===== src/rtl/if_pkg.sv =====
// Shared types and constants for the instruction-fetch stage and its IF/ID register.
package if_pkg;
  localparam int          INST_W      = 32;
  localparam logic [31:0] IF_NOP_INST = 32'h0000_0013;
  localparam logic [31:0] IF_RESET_PC = 32'h0000_0000;

  typedef enum logic [1:0] {
    REQ  = 2'd0,
    WAIT = 2'd1,
    DROP = 2'd2,
    FULL = 2'd3
  } if_state_e;

  function automatic logic [31:0] align_word(input logic [31:0] a);
    return a & 32'hFFFF_FFFC;
  endfunction
endpackage


===== src/rtl/if_fetch_stage_if.sv =====
// Instruction-memory request/response bus: req/gnt handshake, rvalid response.
interface if_fetch_stage_if;
  import if_pkg::*;

  logic              req;
  logic [31:0]       addr;
  logic              gnt;
  logic              rvalid;
  logic [INST_W-1:0] rdata;

  modport master (output req, output addr, input gnt, input rvalid, input rdata);
  modport slave  (input req, input addr, output gnt, output rvalid, output rdata);
endinterface


===== src/rtl/if_id_reg.sv =====
// IF/ID pipeline register pair; flush and bubble insertion both load NOP with PC 0.
module if_id_reg
  import if_pkg::*;
#(
  parameter int                DATA_W   = INST_W,
  parameter logic [DATA_W-1:0] NOP_INST = IF_NOP_INST
) (
  input  logic              clk,
  input  logic              reset,
  input  logic              load,
  input  logic              flush,
  input  logic              nop_ins,
  input  logic [DATA_W-1:0] inst_d,
  input  logic [DATA_W-1:0] pc_d,
  output logic [DATA_W-1:0] inst_q,
  output logic [DATA_W-1:0] pc_q
);

  always_ff @(posedge clk) begin
    if (reset || flush) begin
      inst_q <= NOP_INST;
      pc_q   <= '0;
    end else if (load) begin
      inst_q <= inst_d;
      pc_q   <= pc_d;
    end else if (nop_ins) begin
      inst_q <= NOP_INST;
      pc_q   <= '0;
    end
  end

endmodule


===== src/rtl/if_fetch_stage.sv =====
// Instruction-fetch stage: owns the PC, fetches over imem with one request in flight.
// Optional IF_PERF_COUNT_EN adds fetch_cnt/bubble_cnt performance counters.
module if_fetch_stage
  import if_pkg::*;
#(
  parameter logic [31:0] RESET_PC = IF_RESET_PC,
  parameter logic [31:0] NOP_INST = IF_NOP_INST
) (
  input  logic              clk,
  input  logic              reset,
  input  logic              IFWrite,
  input  logic              Branch,
  input  logic              Jump,
  input  logic [31:0]       JumpAddr,
  if_fetch_stage_if.master  imem,
  output logic [INST_W-1:0] Instruction_id,
  output logic [31:0]       PC_id
`ifdef IF_PERF_COUNT_EN
  ,
  output logic [31:0]       fetch_cnt,
  output logic [31:0]       bubble_cnt
`endif
);

  if_state_e         state;
  logic [31:0]       pc;
  logic [INST_W-1:0] buffer;

  logic              redir;
  logic [31:0]       pc_plus4;
  logic [31:0]       target;
  logic              req_c;
  logic [31:0]       addr_c;
  logic              id_load;
  logic              id_flush;
  logic              id_nop;
  logic [INST_W-1:0] id_inst;

  assign redir    = IFWrite & (Branch | Jump);
  assign pc_plus4 = pc + 32'd4;
  assign target   = align_word(JumpAddr);

  // The request is combinational so a response in WAIT can launch the next fetch in the same cycle.
  always_comb begin
    req_c    = 1'b0;
    addr_c   = pc;
    id_load  = 1'b0;
    id_flush = 1'b0;
    id_nop   = 1'b0;
    id_inst  = imem.rdata;
    case (state)
      REQ: begin
        req_c = 1'b1;
        if (redir)        id_flush = 1'b1;
        else if (IFWrite) id_nop   = 1'b1;
      end
      WAIT: begin
        if (redir) begin
          id_flush = 1'b1;
        end else if (imem.rvalid && IFWrite) begin
          id_load = 1'b1;
          req_c   = 1'b1;
          addr_c  = pc_plus4;
        end else if (!imem.rvalid && IFWrite) begin
          id_nop = 1'b1;
        end
      end
      FULL: begin
        id_inst = buffer;
        if (redir)        id_flush = 1'b1;
        else if (IFWrite) id_load  = 1'b1;
      end
      DROP: begin
        if (redir)        id_flush = 1'b1;
        else if (IFWrite) id_nop   = 1'b1;
      end
      default: ;
    endcase
  end

  assign imem.req  = req_c & ~reset;
  assign imem.addr = align_word(addr_c);

  always_ff @(posedge clk) begin
    if (reset) begin
      state  <= REQ;
      pc     <= RESET_PC;
      buffer <= '0;
    end else begin
      case (state)
        REQ: begin
          if (redir) begin
            pc    <= target;
            state <= imem.gnt ? DROP : REQ;
          end else if (imem.gnt) begin
            state <= WAIT;
          end
        end
        WAIT: begin
          if (redir) begin
            pc    <= target;
            state <= imem.rvalid ? REQ : DROP;
          end else if (imem.rvalid) begin
            if (IFWrite) begin
              pc    <= pc_plus4;
              state <= imem.gnt ? WAIT : REQ;
            end else begin
              buffer <= imem.rdata;
              state  <= FULL;
            end
          end
        end
        FULL: begin
          if (redir) begin
            pc    <= target;
            state <= REQ;
          end else if (IFWrite) begin
            pc    <= pc_plus4;
            state <= REQ;
          end
        end
        DROP: begin
          if (redir)       pc    <= target;
          if (imem.rvalid) state <= REQ;
        end
        default: state <= REQ;
      endcase
    end
  end

  if_id_reg #(
    .DATA_W   (INST_W),
    .NOP_INST (NOP_INST)
  ) u_if_id_reg (
    .clk     (clk),
    .reset   (reset),
    .load    (id_load),
    .flush   (id_flush),
    .nop_ins (id_nop),
    .inst_d  (id_inst),
    .pc_d    (pc),
    .inst_q  (Instruction_id),
    .pc_q    (PC_id)
  );

`ifdef IF_PERF_COUNT_EN
  always_ff @(posedge clk) begin
    if (reset) begin
      fetch_cnt  <= '0;
      bubble_cnt <= '0;
    end else begin
      if (id_load)                         fetch_cnt  <= fetch_cnt + 32'd1;
      if (IFWrite && (id_flush || id_nop)) bubble_cnt <= bubble_cnt + 32'd1;
    end
  end
`endif

endmodule


===== src/flat_wrapper.sv =====
// flat-port wrapper written by rule: the top's interface ports become plain ports
module if_fetch_stage_flat import if_pkg::*;
#(
  parameter logic [31:0] RESET_PC = IF_RESET_PC,
  parameter logic [31:0] NOP_INST = IF_NOP_INST
)
  (clk, reset, IFWrite, Branch, Jump, JumpAddr, Instruction_id, PC_id, imem_req, imem_addr, imem_gnt, imem_rvalid, imem_rdata);
  if_fetch_stage_if imem_i ();
  input  logic clk;
  input  logic reset;
  input  logic IFWrite;
  input  logic Branch;
  input  logic Jump;
  input  logic [31:0] JumpAddr;
  output logic [INST_W-1:0] Instruction_id;
  output logic [31:0] PC_id;
  output wire logic [$bits(imem_i.req)-1:0] imem_req;
  output wire logic [$bits(imem_i.addr)-1:0] imem_addr;
  input wire logic [$bits(imem_i.gnt)-1:0] imem_gnt;
  input wire logic [$bits(imem_i.rvalid)-1:0] imem_rvalid;
  input wire logic [$bits(imem_i.rdata)-1:0] imem_rdata;
  assign imem_req = imem_i.req;
  assign imem_addr = imem_i.addr;
  assign imem_i.gnt = imem_gnt;
  assign imem_i.rvalid = imem_rvalid;
  assign imem_i.rdata = imem_rdata;
  if_fetch_stage #(.RESET_PC(RESET_PC), .NOP_INST(NOP_INST)) u_core (.clk(clk), .reset(reset), .IFWrite(IFWrite), .Branch(Branch), .Jump(Jump), .JumpAddr(JumpAddr), .imem(imem_i), .Instruction_id(Instruction_id), .PC_id(PC_id));
endmodule

===== config.mk =====
export PLATFORM = ihp-sg13g2
export DESIGN_NAME = if_fetch_stage_flat
export DESIGN_NICKNAME = d
export VERILOG_FILES = /design/src/rtl/if_pkg.sv /design/src/rtl/if_fetch_stage_if.sv /design/src/rtl/if_id_reg.sv /design/src/rtl/if_fetch_stage.sv /design/src/flat_wrapper.sv
export SDC_FILE = /design/constraint.sdc
export NUM_CORES = 1
export LEC_CHECK = 0
export BUFFER_PORTS_ARGS = -buffer_cell sg13g2_buf_2
export CAP_MARGIN = 10
export CORE_MARGIN = 17
export CORE_UTILIZATION = 60
export DETAILED_ROUTE_END_ITERATION = 6
export PLACE_DENSITY_LB_ADDON = 0.12
export SLEW_MARGIN = 20
export SYNTH_ARGS = -nofsm -noshare
export SYNTH_HDL_FRONTEND = slang
export SYNTH_SLANG_ARGS = --single-unit

===== constraint.sdc =====
create_clock -name clk -period 2.4 [get_ports clk]
set_input_delay 0.48 -clock clk [delete_from_list [all_inputs] [get_ports clk]]
set_output_delay 0.48 -clock clk [all_outputs]
set_load 0.005 [all_outputs]

* Word-level counts from Yosys, hierarchy flattened
Index checks and enable logic that the tools add are counted.
Cells by class: bitwise logic cells 6, muxes and demuxes 38, reduce and logical (&&, ||, !) cells 11, equal/unequal tests 8, add/subtract/negate cells 1
Operators by type and width (number):
- two-way mux 32 bit | 13
- case mux 32 bit (3 select lines) | 1
- adder 32 x 3 -> 32 bit, second input constant | 1
- two-way mux 2 bit | 10
- two-way mux 1 bit | 10
- != test 3 x 2 -> 1 bit, second input constant | 3
- case mux 2 bit (4 select lines) | 1
- AND reduction 4 bit | 2
- case mux 1 bit (2 select lines) | 3
- equality test 2 bit, second input constant | 2
- OR reduction 4 bit | 1
- inverter 1 bit | 3
- AND 1 bit | 2
- equality test 2 x 1 -> 1 bit, second input constant | 1
- logical AND 1 bit | 2
- zero test 2 bit | 1
- != test 2 x 1 -> 1 bit, second input constant | 1
- != test 2 bit, second input constant | 1
- AND reduction 2 bit | 1
- nonzero test 2 bit | 1
- OR reduction 2 bit | 1
- zero test 1 bit | 1
- logical OR 1 bit | 1
- bitwise OR 1 bit | 1
Word-level totals: register bits 130, output and inout port bits 97, bits of input ports 71, logic and storage cells 69

* Depth between registers and ports, before layout
word-level depth 8, mapped depth 9, gate-level depth less buffers 5

* Cells and area by module
A second synthesis with hierarchy kept.
Unflattened totals: cells, all modules 914, area, all modules 14089.9 um^2
Modules (own cells, without submodules):
- if_fetch_stage | sequential area each 3135.3 um^2, instances 1, cells an instance 567, area an instance 8222.1 um^2
- if_id_reg | sequential area each 3135.3 um^2, instances 1, cells an instance 347, area an instance 5867.8 um^2

* Least setup slack after synthesis
OpenSTA, ideal clock, no wires.
path kind input port to output port, from input port Branch, to output port imem_addr[16], setup slack 0.590 ns, cell stages on the path 7, required time 1.920 ns, data arrival time 1.330 ns, buffers on the path 2, cells stage by stage nor2_2 > nand2_1 > buf_1 > nor3_2 > buf_1 > nand3_1 > xnor2_1
On the way: longest elaborated chain between the ends 4
Ends and longest elaborated chain:
- start, declared | RTL line flat_wrapper.sv:12 | input logic Branch;
- bitwise OR 1 bit | RTL line if_fetch_stage.sv:39 | assign redir = IFWrite & (Branch | Jump);
- AND 1 bit | RTL line if_fetch_stage.sv:39
- two-way mux 32 bit | RTL line if_fetch_stage.sv:58 | if (redir) begin
- two-way mux 32 bit | RTL line if_fetch_stage.sv:51 | case (state)
- end, declared | RTL line flat_wrapper.sv:18 | output wire logic [$bits(imem_i.addr)-1:0] imem_addr;
Every way passes these cells.

* Worst setup path in the final report
from register u_core.pc[4], to output port imem_addr[31]
On the way: longest elaborated chain between the ends 4
Ends and longest elaborated chain:
- start, declared | RTL line if_fetch_stage.sv:26 | logic [31:0] pc;
- start signal, assigned | RTL line if_fetch_stage.sv:93 | pc <= target;
- start signal, assigned | RTL line if_fetch_stage.sv:101 | pc <= target;
- start signal, assigned | RTL line if_fetch_stage.sv:105 | pc <= pc_plus4;
- adder 32 x 3 -> 32 bit | RTL line if_fetch_stage.sv:40 | assign pc_plus4 = pc + 32'd4;
- two-way mux 32 bit | RTL line if_fetch_stage.sv:60 | end else if (imem.rvalid && IFWrite) begin
- two-way mux 32 bit | RTL line if_fetch_stage.sv:58
- two-way mux 32 bit | RTL line if_fetch_stage.sv:51
Every way passes these cells.

==> reports/results.env <==
GLOBAL_ROUTE.OVERFLOW_TOTAL=0
CRITICAL_PATH_REQUIRED_PS=1920
PLACEMENTROWS=38
SYNTH_MOST_COMMON_CELL='dfrbpq_1'
SYNTH_AREA_PER_CELL_UM2=16.0
GPL.FINAL_WEIGHTED_CONGESTION=0.550
CTS_ROOT_BUFFER='buf_8'
DIE_WIDTH_UM=181
CTS_TREE='built'
FMAX_MHz=440
INTERNAL_POWER_mW=5.01
CHIPHEIGHT_UM=181
FINAL_UTIL=0.798
NUM-NETS-FINAL=1235
SLEW_VIOLATIONS=0
AREA_DELTA_SYNTH_FINAL_PCT=29.8
SHARE_OF_FINAL_LAYOUT_STANDARD_CELLS_STRONGER_THAN_DRIVE_STRENGTH_1=0.198
MULTIINPUTGATEAREA_UM2=5740
TIMING.CRITICAL_PATH.ARRIVAL_PS=1790
POWER_CONSUMPTION_mW=6.03
ITERATION_0_DRC_COUNT_OF_THE_DETAILED_ROUTER=325
SYNTHFLOPTYPE='dfrbpq_1'
GRT_ANTENNA_BEFORE_REPAIR=0
NETLIST_AREA_UM2=12900
FIRST_GLOBAL_VIAS=6797
DRT-TOTAL-WL_MM=29.6
NETSWITCHINGFRACTION=0.170
CTS_INSERTED_BUFFERS=49
FP.COREAREA_UM2=21000
PERIOD_SHARE=0.946
METAL4ROUTEDLENGTH_MM=1.29
SYNTH_CELL_TYPES=35
GRT_FIRST_PASS_WIRELENGTH_MM=45.7
CP-END-KIND='output port'
SYNTH_CELLS=807
TOTAL_SWITCHING_POWER_mW=1.02
SETUP_VIOL=0
WORST-SETUP-PATH-TYPE='reg -> out'
FILLERS=899
PWR-SHARE-COMB=0.055
TIMING.MAX_SLEW.REL_SLACK=0.797
POWER.SHARE.SEQUENTIAL=0.486
NUMPLACEDINSTANCES=1095
INITIAL_UTILIZATION=0.615
VIA_PER_INST=5.73
FIRSTDRTPASSITERS=5
CLOCK-SINKS=126
POWER_DENSITY_nW_PER_UM2=360
DR_TOTAL_VIAS=6675
SYNTH.AREA.TOP_CELLS='dfrbpq_1, a22oi_1, mux2_1'
DRV.MAX_CAP_VIOLATION_COUNT=0
SYNTH.TOP_CELLS.BY_COUNT='dfrbpq_1, nand2_1, nor2_1'
FINISH.CELL_COUNT_WITHOUT_FILLERS=1164
DIODE_COUNT=0
IRDROPWORSTVDD_V=0.00511
DRC_ERRORS=0
POST-ROUTE-WORST-SETUP-SLACK_PS=129
GLOBAL_ROUTER_S_OVERALL_RESOURCE_USAGE=0.120
HPWL_AFTER_DETAILED_PLACEMENT_MM=22.3
TIGHTEST_SLEW_PS=509
DRT.ANTENNA.VIOLATING_NETS=0
FIN_HOLD_WS_PS=293
SYNTH_SEQ_AREA_SHARE=0.478
OVERALL_DIE_AREA_UM2=32700
FAILED_CHECKS='fanout limit'
CTSHOLDBUFFERS=0
WORST_SETUP_TIMING_SLACK_AT_THE_PLACEMENT_STAGE_PS=299
CLOCK_PATH_BUFFERS=3
WORSTHOLDPATHTYPE='in -> reg'
TIMING_HOLD_VIOLATIONS_FINAL=0
DRV_FANOUT=1
HIGHEST-SIGNAL-LAYER='Metal4'
P_CLK_FRAC=0.459
WL_METAL2_MM=15.5
CLOCK_LATENCY_PS=370
SYNTH.FF_LATCH_COUNT=126
YOSYSTOPAREACELL='dfrbpq_1'
RUN_STATUS='complete, but fails checks'
P_LEAK_nW=375
REGAREA_UM2=6170
WL_METAL3_MM=12.8
SYNTH_TOP_CELL_AREA_SHARE=0.478
PIN_COUNT_OF_THE_BIGGEST_NET_ENTERING_GLOBAL_ROUTING=17
WL_PER_CELL_UM=25.4
CLOCK_TREE.HTREE_LEVEL_COUNT=5
IO_BUFFERS=161
SYNTH-WARNING-COUNT=1
POST-ROUTE-MIN-PERIOD_PS=2270
IO-PIN-COUNT=168
SKEW_PS=6.16
TIMING.CRITICAL_PATH.FANOUT_MAX=6
WORSTSETUPSTARTPOINTTYPE='flop'
CLKSLEWWORSTSETUPHOLDPATHS_PS=20
NUM_TAP_CELLS=0
-- cell type report --
class | instances | share of cell area
tie cells | 130 | 0.0562
clock inverters | 2 | 0.000649
multi-input cells | 569 | 0.342
repair buffers | 278 | 0.140
clock buffers | 49 | 0.0897
inverters | 10 | 0.00324
flip-flops and latches | 126 | 0.368
-- cell families after synthesis --
family,count (synthesis),share of synthesized area
compound gates,181,0.141
xor+xnor,30,0.0337
buf+inv,110,0.0778
flops,126,0.478
mux,39,0.0548
other cells,2,0.00112
simple gates,319,0.214
-- stage by stage --
| step | instance area (µm²) | setup TNS [ps] |
|---|---|---|
| finish | 16800 | 0 |
| global route | 16800 | -14.2 |
| CTS | 16700 | 0 |
| detailed placement | 15100 | 0 |
| global placement | 15100 | 0 |
| floorplan | 13900 | 0 |
-- critical path, cell delays in order, from the launching register on --
cell	delay (ps)
dfrbpq_1	170
buf_1	150
nand4_1	240
nor4_2	170
buf_2	130
nand4_1	150
nor3_1	140
xor2_1	170
buf_2	110
-- placed cells by master, fill, tap and decap left out, drive strengths merged --
cell type,n
nor2b,3
or2,7
tielo,4
xor2,9
nand3,23
and3,8
and2,11
nor2,93
nand2,95
tiehi,126
buf,327
xnor2,21
dfrbpq,126
nand4,21
a21o,9
nor3,20
o21ai,26
a21oi,72
a22oi,69
and4,7
or3,4
nand2b,13
inv,12
nor4,8
mux2,39
a221oi,5
or4,1
nand3b,5
-- power groups by stage --
stage | clock network, mW | registers (mW) | logic [mW]
2_1_floorplan | 0 | 2.93 | 0.239
6_report | 2.77 | 2.93 | 0.333
3_5_place_dp | 0 | 2.95 | 0.322
5_1_grt | 2.89 | 2.94 | 0.368
3_3_place_gp | 0 | 2.95 | 0.317
4_1_cts | 2.78 | 2.93 | 0.325
-- layer usage --
| layer | up-vias | track usage |
|---|---|---|
| Metal2 | 2974 | 0.310 |
| Metal1 | 3483 | - |
| Metal4 | 0 | 0.00178 |
| Metal3 | 218 | 0.184 |
| Metal5 | - | 0 |
-- registers in the layout (all words and copies together) (netlist names) --
register and count:
u_core.buffer 32, u_core.pc 30, u_core.state 2, u_core.u_if_id_reg.inst_q 32
u_core.u_if_id_reg.pc_q 30
-- final timing paths --
check | startpoint | to | slack, ps | cells after the start
max | u_core.pc[4] | imem_addr[31] | 130 | 8
max reg2reg | u_core.pc[4] | u_core.pc[19] | 750 | 9
min reg2reg | u_core.buffer[20] | u_core.buffer[20] | 300 | 2
min | imem_rdata[8] | u_core.buffer[8] | 290 | 3
-- what timing repair did --
action | CTS | global route
setup endpoints to repair | 5 | 17
pin swaps | 2 | 7
gates resized for setup | 0 | 6
setup buffers | 4 | 14
No activity file was read; power rests on OpenSTA's default activity.
